File: config.mk
export PLATFORM = ihp-sg13g2
export DESIGN_NAME = addsub_pipe
export DESIGN_NICKNAME = d
export VERILOG_FILES = /design/src/rtl/cpu_arith_pkg.sv /design/src/rtl/addsub_core.sv /design/src/rtl/addsub_pipe.sv
export SDC_FILE = /design/constraint.sdc
export NUM_CORES = 1
export LEC_CHECK = 0
export BUFFER_PORTS_ARGS = -buffer_cell sg13g2_buf_2
export CAP_MARGIN = 20
export CORE_AREA = 20 20 152 187
export CTS_CLUSTER_DIAMETER = 120
export DETAILED_ROUTE_END_ITERATION = 12
export DIE_AREA = 0 0 172 207
export GPL_TIMING_DRIVEN = 0
export PLACE_DENSITY = 0.88
export SYNTH_ARGS = -nofsm -noshare
export SYNTH_HDL_FRONTEND = slang
export SYNTH_SLANG_ARGS = --single-unit
File: constraint.sdc
create_clock -name clk -period 4.23 [get_ports clk]
set_input_delay 0.2115 -clock clk [delete_from_list [all_inputs] [get_ports clk]]
set_output_delay 0.2115 -clock clk [all_outputs]
set_load 0.05 [all_outputs]
File: src/rtl/cpu_arith_pkg.sv
// Shared arithmetic definitions for the add/subtract datapath and its users.
// Holds the flag bundle, op-select encodings and saturation bounds.
package cpu_arith_pkg;

    localparam int MAX_W = 64;

    localparam logic OP_ADD = 1'b0;
    localparam logic OP_SUB = 1'b1;

    typedef struct packed {
        logic zero;
        logic neg;
        logic ovf;
        logic carry;
        logic lt;
    } flags_t;

    // Bounds are built in a MAX_W-bit container; callers keep the low width bits.
    function automatic logic [MAX_W-1:0] sat_max(input int width);
        logic [MAX_W-1:0] v;
        v = '0;
        for (int i = 0; i < MAX_W; i++) begin
            if (i < width - 1) v[i] = 1'b1;
        end
        return v;
    endfunction

    function automatic logic [MAX_W-1:0] sat_min(input int width);
        logic [MAX_W-1:0] v;
        v = '0;
        for (int i = 0; i < MAX_W; i++) begin
            if (i == width - 1) v[i] = 1'b1;
        end
        return v;
    endfunction

endpackage

File: src/rtl/addsub_core.sv
// Combinational WIDTH-bit add/subtract with optional signed saturation and flags.
// Shared by the pipelined ALU path and the divider step.
module addsub_core
    import cpu_arith_pkg::*;
#(
    parameter int WIDTH = 32
) (
    input  logic             i_opSub,
    input  logic             i_sat,
    input  logic [WIDTH-1:0] i_a,
    input  logic [WIDTH-1:0] i_b,
    output logic [WIDTH-1:0] o_result,
    output flags_t           o_flags
);

    localparam logic [MAX_W-1:0] SAT_MAX_FULL = sat_max(WIDTH);
    localparam logic [MAX_W-1:0] SAT_MIN_FULL = sat_min(WIDTH);
    localparam logic [WIDTH-1:0] SAT_MAX = SAT_MAX_FULL[WIDTH-1:0];
    localparam logic [WIDTH-1:0] SAT_MIN = SAT_MIN_FULL[WIDTH-1:0];

    logic             w_isSub;
    logic [WIDTH-1:0] w_bEff;
    logic [WIDTH:0]   w_sum;
    logic [WIDTH-1:0] w_raw;
    logic             w_ovf;
    logic             w_carryOut;

    // Subtraction is a + ~b + 1, so the carry-in doubles as the op select.
    assign w_isSub    = (i_opSub == OP_SUB);
    assign w_bEff     = w_isSub ? ~i_b : i_b;
    assign w_sum      = {1'b0, i_a} + {1'b0, w_bEff} + {{WIDTH{1'b0}}, w_isSub};
    assign w_raw      = w_sum[WIDTH-1:0];
    assign w_carryOut = w_sum[WIDTH];
    assign w_ovf      = (i_a[WIDTH-1] == w_bEff[WIDTH-1]) && (w_raw[WIDTH-1] != i_a[WIDTH-1]);

    assign o_result = (i_sat && w_ovf) ? (i_a[WIDTH-1] ? SAT_MIN : SAT_MAX) : w_raw;

    always_comb begin
        o_flags       = '0;
        o_flags.zero  = (o_result == '0);
        o_flags.neg   = o_result[WIDTH-1];
        o_flags.ovf   = w_ovf;
        o_flags.carry = w_isSub ? ~w_carryOut : w_carryOut;
        o_flags.lt    = w_isSub & (w_raw[WIDTH-1] ^ w_ovf);
    end

endmodule

File: src/rtl/addsub_pipe.sv
// Pipelined add/subtract unit with valid/ready on both sides and tag passthrough.
// Arithmetic is done at entry; later stages only delay and collapse bubbles.
module addsub_pipe
    import cpu_arith_pkg::*;
#(
    parameter int WIDTH  = 32,
    parameter int STAGES = 2,
    parameter int TAG_W  = 5
) (
    input  logic             clk,
    input  logic             rst_n,
    input  logic             flush,
    input  logic             in_valid,
    output logic             in_ready,
    input  logic             op_sub,
    input  logic             sat,
    input  logic [WIDTH-1:0] data1,
    input  logic [WIDTH-1:0] data2,
    input  logic [TAG_W-1:0] tag_in,
    output logic             out_valid,
    input  logic             out_ready,
    output logic [WIDTH-1:0] result,
    output logic [TAG_W-1:0] tag_out,
    output logic             zero,
    output logic             neg,
    output logic             ovf,
    output logic             carry,
    output logic             lt
);

    logic [STAGES-1:0] r_valid;
    logic [WIDTH-1:0]  r_result [STAGES];
    logic [TAG_W-1:0]  r_tag    [STAGES];
    flags_t            r_flags  [STAGES];

    logic [STAGES-1:0] w_load;
    logic [WIDTH-1:0]  w_coreResult;
    flags_t            w_coreFlags;

    addsub_core #(.WIDTH(WIDTH)) u_core (
        .i_opSub  (op_sub),
        .i_sat    (sat),
        .i_a      (data1),
        .i_b      (data2),
        .o_result (w_coreResult),
        .o_flags  (w_coreFlags)
    );

    // A stage can load unless it and every stage after it are full while the output stalls.
    always_comb begin
        logic full;
        full   = 1'b1;
        w_load = '0;
        for (int k = STAGES - 1; k >= 0; k--) begin
            full      = full & r_valid[k];
            w_load[k] = out_ready | ~full;
        end
    end

    assign in_ready = w_load[0];

    always_ff @(posedge clk or negedge rst_n) begin
        if (!rst_n) begin
            r_valid <= '0;
        end else if (flush) begin
            r_valid <= '0;
        end else begin
            if (w_load[0]) r_valid[0] <= in_valid;
            for (int k = 1; k < STAGES; k++) begin
                if (w_load[k]) r_valid[k] <= r_valid[k-1];
            end
        end
    end

    // Payload moves only with a valid op, so a stalled output holds steady.
    always_ff @(posedge clk or negedge rst_n) begin
        if (!rst_n) begin
            for (int k = 0; k < STAGES; k++) begin
                r_result[k] <= '0;
                r_tag[k]    <= '0;
                r_flags[k]  <= '0;
            end
        end else begin
            if (w_load[0] && in_valid) begin
                r_result[0] <= w_coreResult;
                r_tag[0]    <= tag_in;
                r_flags[0]  <= w_coreFlags;
            end
            for (int k = 1; k < STAGES; k++) begin
                if (w_load[k] && r_valid[k-1]) begin
                    r_result[k] <= r_result[k-1];
                    r_tag[k]    <= r_tag[k-1];
                    r_flags[k]  <= r_flags[k-1];
                end
            end
        end
    end

    assign out_valid = r_valid[STAGES-1];
    assign result    = r_result[STAGES-1];
    assign tag_out   = r_tag[STAGES-1];
    assign zero      = r_flags[STAGES-1].zero;
    assign neg       = r_flags[STAGES-1].neg;
    assign ovf       = r_flags[STAGES-1].ovf;
    assign carry     = r_flags[STAGES-1].carry;
    assign lt        = r_flags[STAGES-1].lt;

endmodule

# [After elaboration in Yosys (flattened, before gate mapping)]
# Index checks and enable logic that the tools add are counted.
[word_totals] register_bits=86 wordCells=43 input_bits=76
[op_classes] add_sub_neg=2 n_reduce_logical=7 bitwise=9 n_eq_ne=2 muxes=7
[ops] operator="$mux W32" n=3
[ops] operator="$add A32 B32 Y33" n=1
[ops] operator="$add A33 B1 Y33" n=1
[ops] operator="$logic_not A32 Y1" n=1
[ops] operator="$not A32 Y32" n=1
[ops] operator="$logic_and A1 B1 Y1" n=4
[ops] operator="$reduce_bool A2 Y1" n=2
[ops] operator="$mux W1" n=3
[ops] operator="$not A1 Y1" n=3
[ops] operator="$and A1 B1 Y1" n=2
[ops] operator="$mux W2" n=1
[ops] operator="$or A1 B1 Y1" n=2
[ops] operator="$eq A1 B1 Y1" n=1
[ops] operator="$ne A1 B1 Y1" n=1
[ops] operator="$xor A1 B1 Y1" n=1

# [Depth between registers and ports, before layout]
# Gate-level depths: netlist of run 1.
[logic_depth] depth_word=9 depth_mapped=19 depth_no_buf=13

# [Cells and area by module]
# A second synthesis of run 1 with hierarchy kept.
[hier_totals] cells_unflattened=975 hier_area_um2=14022.3
[modules_own_cells] module="addsub_core" n_inst=1 area_each_um2=7809.8 seq_area_each_um2=0.0 cells_each=752
[modules_own_cells] module="addsub_pipe" n_inst=1 area_each_um2=6212.5 seq_area_each_um2=4213.0 cells_each=223

# [Least setup slack after synthesis of run 1]
# Ideal clock, no wire load.
[synth_timing] path_kind="input to register" start="in op_sub" end="reg r_flags[9] (netlist name)" path_stages=17 setup_time_ps=117 arrival_time_ps=2185 path_slack_ps=1928 cell_sequence="buf_16 > buf_16 > buf_8 > buf_2 > buf_2 > nor2b_1 > a21o_1 > a221oi_1 > and2_1 > nand3_1 > o21ai_1 > o21ai_1 > or2_2 > a221oi_1 > mux2_1 > nor4_2 > a21o_1"
[synth_between] elab_chain_len=8 word_cells_on_any_way=9
[synth_lines] item="start: declaration" line_no="addsub_pipe.sv:15" text="input logic op_sub,"
[synth_lines] item="$mux W32" line_no="addsub_core.sv:30" text="assign w_bEff = w_isSub ? ~i_b : i_b;"
[synth_lines] item="$add A32 B32 Y33" line_no="addsub_core.sv:31" text="assign w_sum = {1'b0, i_a} + {1'b0, w_bEff} + {{WIDTH{1'b0}}, w_isSub};"
[synth_lines] item="$add A33 B1 Y33" line_no="addsub_core.sv:31"
[synth_lines] item="$ne A1 B1 Y1" line_no="addsub_core.sv:34" text="assign w_ovf = (i_a[WIDTH-1] == w_bEff[WIDTH-1]) && (w_raw[WIDTH-1] != i_a[WIDTH-1]);"
[synth_lines] item="$logic_and A1 B1 Y1" line_no="addsub_core.sv:34"
[synth_lines] item="$logic_and A1 B1 Y1" line_no="addsub_core.sv:36" text="assign o_result = (i_sat && w_ovf) ? (i_a[WIDTH-1] ? SAT_MIN : SAT_MAX) : w_raw;"
[synth_lines] item="$mux W32 *" line_no="addsub_core.sv:36"
[synth_lines] item="$logic_not A32 Y1 *" line_no="addsub_core.sv:40" text="o_flags.zero = (o_result == '0);"
[synth_lines] item="end signal: indexed assignment" line_no="addsub_pipe.sv:93" text="r_flags[k] <= r_flags[k-1];"
[synth_lines] item="end: declaration" line_no="addsub_pipe.sv:34" text="flags_t r_flags [STAGES];"
# Every way passes the cells marked *; elsewhere a longest branch is shown, timed or not.
# A chain may end at the register's enable or synchronous reset.

# [Worst setup path after layout of run 1]
# Same ends and word-level chain as after synthesis.

==> results of run 1 <==
power breakdown:
| part | switching [mW] | internal, mW |
|---|---|---|
| Clock | 0.263 | 0.574 |
| Sequential | 0.0620 | 1.30 |
| Combinational | 0.589 | 0.351 |
stage by stage:
step           hold slack (ps)  cell area [sq um]  total power [mW]  utilization  std cells
6_report                  35.0              15600              3.14        0.732       1202
3_3_place_gp               270              14400              2.22        0.675       1117
5_1_grt                   14.1              15600              3.26        0.732       1202
4_1_cts                   22.0              15600              3.14        0.732       1202
2_1_floorplan              260              13800              2.01            -       1044
3_5_place_dp               276              14800              2.26        0.694       1173
routing by layer:
layer | global-route usage | routed length (microns) | vias to the layer above
Metal3 | 0.165 | 12900 | 444
Metal2 | 0.337 | 16900 | 3705
Metal1 | - | - | 3868
Metal4 | 0.00726 | 2930 | 6
Metal5 | 0 | 41 | -
worst register-to-register path, delay by kind of cell, from the launching register on:
| kind | cells | stage delay, ps |
|---|---|---|
| buf+inv | 4 | 730 |
| flops | 1 | 190 |
| mux | 1 | 210 |
| simple gates | 3 | 340 |
final cells by class:
type	instances	area share
Timing Repair Buffer	129	0.0683
Sequential cell	84	0.263
Buffer	125	0.0781
Inverter	62	0.0217
Clock buffer	17	0.0479
Clock inverter	12	0.00418
Multi-Input combinational cell	773	0.517
worst min-delay path by stage:
stage          cells past startpoint  slack (ps)       start    endpoint
2_1_floorplan                      2         260   result[0]   result[0]
3_3_place_gp                       2         270  result[17]  result[17]
3_5_place_dp                       2         280  result[20]  result[20]
4_1_cts                            2          20       flush  r_valid[1]
5_1_grt                            2          10       flush  r_valid[0]
6_report                           2          40       flush  r_valid[0]
registers in the layout, summed over array words and instances (netlist names):
signal / flops
r_result: 32
ovf: 1
tag_out: 5
lt: 1
r_flags: 4
carry: 1
r_tag: 5
r_valid: 2
result: 32
zero: 1
cells by family after synthesis:
family | after synthesis
AOI/OAI and AO/OA | 242
xor gates and xnor gates | 96
buffers and inverters | 187
DFF | 84
muxes | 27
and+or+nand+nor | 408
placed cells by master, fill, tap and decap left out, types with 4 or more instances in the layout:
master and instances:
nor3_1 18, or4_1 7, o21ai_1 92, nand2b_1 42, nand3_1 30, and4_1 4
xnor2_1 72, nand2_1 101, buf_4 6, nor2b_1 39, dfrbpq_1 84, buf_1 142
a221oi_1 17, or2_1 25, mux2_1 27, a21o_1 27, xor2_1 24, nand4_1 14
and2_1 50, nor4_1 6, buf_2 96, buf_8 8, nor2_1 38, nor4_2 5
a22oi_1 53, and3_1 8, nand3b_1 11, inv_1 73, buf_16 19, a21oi_1 52
or3_1 7
==> impl_metrics.tcl, run 1 <==
set metrics [dict create \
    cell_types_occupying_the_most_area_after_synthesis "dfrbpq_1 30%, xnor2_1 7.6%, o21ai_1 6.1%" \
    cts-buffers-inserted 17 \
    remaining_drc_errors 0 \
    worst_flop_to_flop_path_startpoint "r_valid[1]" \
    timing.max_slew.rel_slack 0.844 \
    detailed_place_hpwl_mm 24.7 \
    power.density_cell_area_nw_per_um2 201 \
    dieWidth_microns 172 \
    clk_pin_slew_worst_paths_ps 30 \
    preCtsSetupSlack_ps 321 \
    tapCellCount 0 \
    yosysMostFrequentCell "nand2_1" \
    antenna_violating_nets_post_route 0 \
    synth-compound-area-share 0.181 \
    synthTopCellsByCount "101 x nand2_1, 92 x o21ai_1, 86 x buf_1" \
    fillerInstances 973 \
    routedWlPerCell_microns 27.3 \
    tritoncts "built" \
    cts_setup_buffers 0 \
    end_kind "register" \
    routabilityCongestion 0.535 \
    synthesis.area_sq_um 13800 \
    worst-slew-pin-transition_ps 391 \
    timing.max_cap.violations 0 \
    pin_count 120 \
    grt_first_pass_wirelength_mm 49.8 \
    final_layout_size_suffix_gt1_frac 0.116 \
    floorplan.initialDensity 0.644 \
    globalRouteTotalUtil 0.122 \
    outcome "finished, violations left" \
    detail_route.vias_per_cell 6.67 \
    cts_hold_buffers 0 \
    final_net_count 1268 \
    violations "max-fanout violations" \
    yosys.area.top_type "dfrbpq_1" \
    cp_data_required_time_ps 4410 \
    critPathLaunchType "input port" \
    placement_rows 43 \
    final_hold_viol_count 0 \
    grt_setup_unrepaired "no" \
    finalCriticalPeriod_ps 3630 \
    ys.warnings.count 1 \
    critical-path-top-cell-by-count "buf_1" \
    port_buffers 73 \
    final.period_utilization 0.859 \
    clk-insertion-delay-late_ps 290 \
    crit_family "buffers and inverters" \
    ir_worst_vdd_mv 5.68 \
    timing.critical_path.cells "buf_16 > buf_16 > buf_1 > buf_8 > buf_1 > buf_2 > buf_1 > buf_2 > buf_1 > buf_2 > buf_1 > nand3_1 > a21o_1 > a21o_1 > nor4_2 > nand3b_1 > or4_1 > or4_1 > nor4_1 > nand4_1 > nor4_2 > a21o_1" \
    timing.reg2reg.setup_slack_ps 2620 \
    endpoint_of_the_worst_register_to_register_path "r_tag[5]" \
    reg2reg_depth 8 \
    seqCellArea_sq_um 4120 \
    yosys_most_used_dff "dfrbpq_1" \
    crit_end "r_flags[9]" \
    synthDominantCellAreaShare 0.299 \
    postLayoutSetupSlackWorst_ps 598 \
    synth_cells 1044 \
    worst_hold_path_type "input port to register" \
    maximum_net_fanout_on_the_critical_path 8 \
    cts_sinks 84 \
    drt_pre_antenna_iters 5 \
    diodes 0 \
    fmax_mhz 275 \
    cts_h_tree_lvls 4 \
    synth-seq-area-share 0.299 \
    kind_of_critical_path "input port to register" \
    report.final.slew_viol_count 0 \
    critical-path-max-stage-delay_ps 260 \
    cp.arrival_ps 3810 \
    synth.net_count 1120 \
    postSynthRegisterBits 84 \
    cp_slowest_cell "buf_1" \
    critical_path_cell_count 22 \
    cts_resized 0 \
    clock-root-buffer "buf_8" \
    mux_cell_area_share_after_synthesis 0.0356 \
    drt_first_iter_violations 643 \
    post_synth_xor_area_fraction 0.101 \
    final-setup-viol-count 0 \
    design.die.area_sq_um 35600 \
    grt_pass1_vias 7328 \
    cts.path.max_buffers 2 \
    leakagePower_nw 473 \
    detail_route.wirelength_mm 32.8 \
    core_region_area_sq_um 21400 \
    gr_overflow_total 0 \
    tns_ps 0 \
    area_delta_synth_final_pct 13.7 \
    synthSimpleGateAreaFrac 0.270 \
    syn_area_per_cell_sq_um 13.2 \
    fanout_violations 1 \
    grt_start_max_net_pins 17 \
    fin_worst_skew_ps 6.74 \
    height_of_the_die_microns 207 \
    ys_types 36 \
    synth_comb_area_leader "simple AND/OR/NAND/NOR gates" \
    antenna_found_initial 0 \
    critPathLaunch "op_sub" \
    multiInputGateArea_sq_um 8080 \
    detailroute.via_count 8023 \
    worstPathBufferInverterCount 11 \
]
Power figures use the tool's default switching activity.
==> inputs of run 2 (changes only) <==
ABC_AREA = 1   (was not set)
CORE_AREA = 20 20 136 167   (was 20 20 152 187)
DIE_AREA = 0 0 156 187   (was 0 0 172 207)
PLACE_DENSITY = 0.86   (was 0.88)
SLEW_MARGIN = 20   (was not set)
==> run 2 against run 1 <==
Compared with the run above: the run still ends with max-fanout violations unresolved; clock power fell by 2%; design area fell by 23%; sequential power fell by 3%; fmax rose by 13%; synthesized area fell by 28%; total power fell by 8.5%; register-to-register slack improved by 70 ps; synthesized cell count fell by 27%; sequential share of layout area rose by 7.8 points; utilization fell by 0.59 points; worst hold slack improved by 12 ps; count of clock-buffer cells in the layout did not move; highest routed layer is now Metal4.
==> impl_metrics.tcl, run 2 <==
set metrics [dict create \
    critical-path-top-cell-by-count "nand2_2" \
    detail_route.vias_per_cell 5.27 \
    cts_setup_buffers 0 \
    layout.cells.most_common_list "142 x inv_1, 139 x nand2_1, 120 x buf_2, 92 x buf_1, 84 x dfrbpq_1" \
    mux_cell_area_share_after_synthesis 0.00366 \
    synth-compound-area-share 0.126 \
    worst_hold_path_type "input port to register" \
    synth.net_count 838 \
    detailed_place_hpwl_mm 15.5 \
    drt_first_iter_violations 261 \
    cp_slowest_cell "buf_1" \
    core_region_area_sq_um 16600 \
    tritoncts "built" \
    final_hold_viol_count 0 \
    remaining_drc_errors 0 \
    drt_pre_antenna_iters 6 \
    report.final.slew_viol_count 0 \
    grt_start_max_net_pins 17 \
    post_synth_xor_area_fraction 0.0893 \
    topRoutingLayerUsed "Metal4" \
    synthSimpleGateAreaFrac 0.238 \
    final_net_count 1011 \
    timing.max_cap.violations 0 \
    cts.path.max_buffers 2 \
    cts_resized 0 \
    fmax_mhz 310 \
    fanout_violations 1 \
    height_of_the_die_microns 187 \
    dieWidth_microns 156 \
    critPathLaunchType "input port" \
    cp.arrival_ps 3380 \
    ys.warnings.count 1 \
    leakagePower_nw 365 \
    final-setup-viol-count 0 \
    grt_pass1_vias 4940 \
    detail_route.wirelength_mm 19.2 \
    antenna_violating_nets_post_route 0 \
    timing.max_slew.rel_slack 0.898 \
    grt_first_pass_wirelength_mm 30.2 \
    maximum_net_fanout_on_the_critical_path 8 \
    outcome "finished, violations left" \
    routabilityCongestion 0.533 \
    end_kind "register" \
    tapCellCount 0 \
    finalCriticalPeriod_ps 3220 \
    clock-root-buffer "buf_8" \
    grt_setup_unrepaired "no" \
    gr_overflow_total 0 \
    tns_ps 0 \
    final_layout_size_suffix_gt1_frac 0.189 \
    area_delta_synth_final_pct 21.6 \
    routedWlPerCell_microns 20.4 \
    timing.reg2reg.setup_slack_ps 2690 \
    metal3WireLength_mm 8.12 \
    fin_worst_skew_ps 4.22 \
    port_buffers 117 \
    ys_types 27 \
    cp_data_required_time_ps 4380 \
    cts_hold_buffers 0 \
    floorplan.initialDensity 0.597 \
    critical-path-max-stage-delay_ps 230 \
    clk-insertion-delay-late_ps 290 \
    cts-buffers-inserted 17 \
    placement_rows 38 \
    yosys.area.top_type "dfrbpq_1" \
    synthTopCellsByCount "139 x nand2_1, 130 x inv_1, 84 x dfrbpq_1" \
    cell_types_occupying_the_most_area_after_synthesis "dfrbpq_1 42%, nand2_1 10%, inv_1 7.1%" \
    violations "max-fanout violations" \
    postSynthRegisterBits 84 \
    diodes 0 \
    cts_h_tree_lvls 4 \
    pin_count 120 \
    syn_area_per_cell_sq_um 13.0 \
    synthesis.area_sq_um 9920 \
    synth_cells 762 \
    final.period_utilization 0.762 \
    ir_worst_vdd_mv 7.89 \
    detailroute.via_count 4979 \
    most_frequent_standard_cell_in_the_layout_excluding_fill_and_tap_cells "inv_1" \
    power.density_cell_area_nw_per_um2 238 \
    synth-seq-area-share 0.415 \
    synthDominantCellAreaShare 0.415 \
    clk_pin_slew_worst_paths_ps 30 \
    worst-slew-pin-transition_ps 255 \
    kind_of_critical_path "input port to register" \
    globalRouteTotalUtil 0.0912 \
    route.metal4.wl_microns 799 \
    antenna_found_initial 0 \
    design.die.area_sq_um 29200 \
    synth_comb_area_leader "simple AND/OR/NAND/NOR gates" \
    metal2Wirelength_mm 10.3 \
    cts_sinks 84 \
    yosys_most_used_dff "dfrbpq_1" \
    report.power.total_mw 2.87 \
    yosysMostFrequentCell "nand2_1" \
]
[run 2: cell types whose count changed after synthesis, sizes merged, moves of 36 or more]
cell	previous run	this run
and2	50	2
inv	62	130
xnor2	72	24
buf	125	63
nand2	102	173
nor2	38	74
[run 2: worst paths after layout]
kind	cells after the start	startpoint	to
max reg2reg	10	r_valid[1]	r_result[33]
min in group asynchronous	3	rst_n	tag_out[4]
min reg2reg	2	result[10]	result[10]
max in group asynchronous	5	rst_n	r_result[60]
min	2	flush	r_valid[0]
max	40	op_sub	r_result[33]
[run 2: final cells by class]
type	count	area [sq um]
fill	800	4560
multi-input combinational	485	4520
sequential	84	4120
timing repair buffer	154	1330
clock buffer	17	749
inverter	130	708
buffer	63	570
clock inverter	12	65.3
[run 2: through the flow]
step / cells / setup WS (ps) / hold slack (ps) / area, sq um / utilization
floorplan: 762 / 1760 / 264 / 9920 / -
global placement: 879 / 1430 / 276 / 11000 / 0.661
detailed placement: 916 / 742 / 280 / 11200 / 0.677
CTS: 945 / 1000 / 35.9 / 12100 / 0.726
global route: 945 / 675 / 32.8 / 12100 / 0.726
finish: 945 / 1010 / 47.1 / 12100 / 0.726
[run 2: cells by family after synthesis]
group | count (synthesis)
and+or+nand+nor | 294
muxes | 2
xor gates and xnor gates | 61
DFF | 84
AOI/OAI and AO/OA | 128
buffers and inverters | 193
[run 2: layer usage]
layer / vias up / track usage
Metal1: 2752 / -
Metal2: 2105 / 0.243
Metal3: 122 / 0.135
Metal4: 0 / 0.000642
Metal5: - / 0
[run 2: worst max-delay path: cells and delay by family]
| kind | cells | cell delay (ps) |
|---|---|---|
| compound gates | 1 | 90 |
| buf+inv | 10 | 1370 |
| simple gates | 28 | 1520 |
| xor+xnor | 1 | 170 |
[run 2: report_power, final]
group	switching, mW	internal (mW)
sequential	0.0409	1.28
combinational	0.469	0.258
clock	0.250	0.573
==> inputs of run 3 (changes only) <==
CORE_AREA = 20 20 146 180   (was 20 20 136 167)
DIE_AREA = 0 0 166 200   (was 0 0 156 187)
PLACE_DENSITY = 0.78   (was 0.86)
clock period = 2.8 ns   (was 4.23 ns; I/O delays follow)
==> run 3 against run 2 <==
Compared with the run above: clock power rose by 50%; the run still ends with max-fanout violations unresolved; critical path depth is the same; via count down 1.2%; largest cell class unchanged; global-route usage fell by 1.2 points; utilization shrank 9.5 points; largest power group unchanged; sequential power up 51%; non-clock buffer count increased by 20.
==> impl_metrics.tcl, run 3 (same netlist as run 2, synthesis figures left out) <==
set metrics [dict create \
    grt_pass1_vias 4983 \
    cp_slowest_cell "xnor2_1" \
    grt_first_pass_wirelength_mm 29.9 \
    placement.cell_area_sq_um 11300 \
    gr_overflow_total 0 \
    outcome "finished, violations left" \
    worst-slew-pin-transition_ps 242 \
    fmax_mhz 391 \
    design.die.area_sq_um 33200 \
    critical-path-top-cell-by-count "nand2_2" \
    globalRouteTotalUtil 0.0787 \
    timing.max_slew.rel_slack 0.903 \
    smallest_hold_slack_ps 30.2 \
    area_delta_synth_final_pct 23.9 \
    critPathLaunchType "input port" \
    drt_first_iter_violations 173 \
    final_hold_viol_count 0 \
    fillerInstances 1044 \
    cp.arrival_ps 2730 \
    most_frequent_standard_cell_in_the_layout_excluding_fill_and_tap_cells "inv_1" \
    drt_pre_antenna_iters 4 \
    layout.cells.most_common_list "142 x inv_1, 139 x nand2_1, 122 x buf_2, 106 x buf_1, 84 x dfrbpq_1" \
    critical-path-max-stage-delay_ps 130 \
    routedWlPerCell_microns 19.6 \
    final_cells 965 \
    end_kind "register" \
    clock-root-buffer "buf_8" \
    diodes 0 \
    report.final.slew_viol_count 0 \
    detailroute.via_count 4919 \
    fin_worst_skew_ps 8.70 \
    clk-insertion-delay-late_ps 300 \
    final_net_count 1031 \
    pin_count 120 \
    finalInstanceArea_sq_um 12300 \
    power.density_cell_area_nw_per_um2 355 \
    leakagePower_nw 528 \
    fanout_violations 1 \
    detail_route.wirelength_mm 18.9 \
    height_of_the_die_microns 200 \
    cts.path.max_buffers 2 \
    floorplan.initialDensity 0.509 \
    reg2reg_depth 10 \
    cts_h_tree_lvls 4 \
    final-setup-viol-count 0 \
    antenna_violating_nets_post_route 0 \
    remaining_drc_errors 0 \
    detailed_place_hpwl_mm 15.6 \
    grt_start_max_net_pins 17 \
    detail_route.vias_per_cell 5.10 \
    tritoncts "built" \
    dieWidth_microns 166 \
    final_layout_size_suffix_gt1_frac 0.199 \
    tapCellCount 0 \
    kind_of_critical_path "input port to register" \
    post-place-cells 917 \
    routabilityCongestion 0.549 \
    worst_hold_path_type "input port to register" \
    cp_data_required_time_ps 2980 \
    worst_flop_to_flop_path_startpoint "r_valid[1]" \
    clk_pin_slew_worst_paths_ps 30 \
    violations "max-fanout violations" \
    port_buffers 117 \
    maximum_net_fanout_on_the_critical_path 8 \
    timing.max_cap.violations 0 \
    ir_worst_vdd_mv 9.38 \
    final.period_utilization 0.913 \
    finalCriticalPeriod_ps 2560 \
    timing.reg2reg.setup_slack_ps 1290 \
    placement_rows 41 \
    core_region_area_sq_um 19500 \
    endpoint_of_the_worst_register_to_register_path "r_result[56]" \
    critPathLaunch "data2[1]" \
    crit_end "r_flags[9]" \
    cts_sinks 84 \
    cts-buffers-inserted 17 \
    antenna_found_initial 0 \
]
==> run 3: cell count changes in the layout (fill, tap and decap cells not counted), sizes merged <==
cell / delta
buf: +19
dlygate4sd3: +1
==> run 3: layer usage <==
metal | global-route usage | up-vias | wire length [microns]
Metal4 | 0.00278 | 0 | 830
Metal2 | 0.195 | 2035 | 9730
Metal1 | - | 2790 | -
Metal5 | 0 | - | 0
Metal3 | 0.126 | 94 | 8390
==> run 3: how the worst min path moves through the flow <==
stage / startpoint / endpoint / slack, ps / cells past startpoint
final: tag_in[1] / r_tag[6] / 30 / 3
after CTS: in_valid / r_valid[0] / 20 / 3
after floorplan: flush / r_valid[0] / 190 / 1
after detailed placement: flush / r_valid[1] / 270 / 2
after global routing: tag_in[1] / r_tag[6] / 8 / 3
after global placement: flush / r_valid[1] / 260 / 2
==> run 3: final cells by class <==
cell class,instances,area [sq um],area share
multi-input combinational,485,4550,0.370
sequential,84,4120,0.335
timing repair buffer,174,1530,0.124
clock buffer,17,749,0.0610
inverter,130,708,0.0576
buffer,63,570,0.0464
clock inverter,12,65.3,0.00532
==> run 3: worst max-delay path: cells and delay by family <==
family                 cells  cell delay [ps]
AND/OR/NAND/NOR           32             1900
buffers and inverters      5              420
XOR/XNOR                   1              130
AO/OA/AOI/OAI              2              150
==> run 3: report_power, final <==
part / switching, mW / internal (mW)
Combinational: 0.714 / 0.412
Clock: 0.370 / 0.867
Sequential: 0.0563 / 1.94
Total: 1.14 / 3.22
==> run 3: timing repair <==
item,4_1_cts,5_1_grt
resized for setup,6,12
setup buffers,1,17
cloned,0,0
hold endpoints to repair,2,0
pin swaps,0,10
setup endpoints to repair,26,22
hold buffers,1,0
==> run 3: metrics by stage <==
step	worst slack, ps	total power [mW]	setup TNS [ps]	util
after floorplan	400	2.78	0	-
after global placement	43.6	3.07	0	0.563
after detailed placement	-664	3.10	-15240	0.577
after CTS	34.4	4.35	0	0.621
after global routing	-43.4	4.55	-43.4	0.630
final	244	4.36	0	0.630
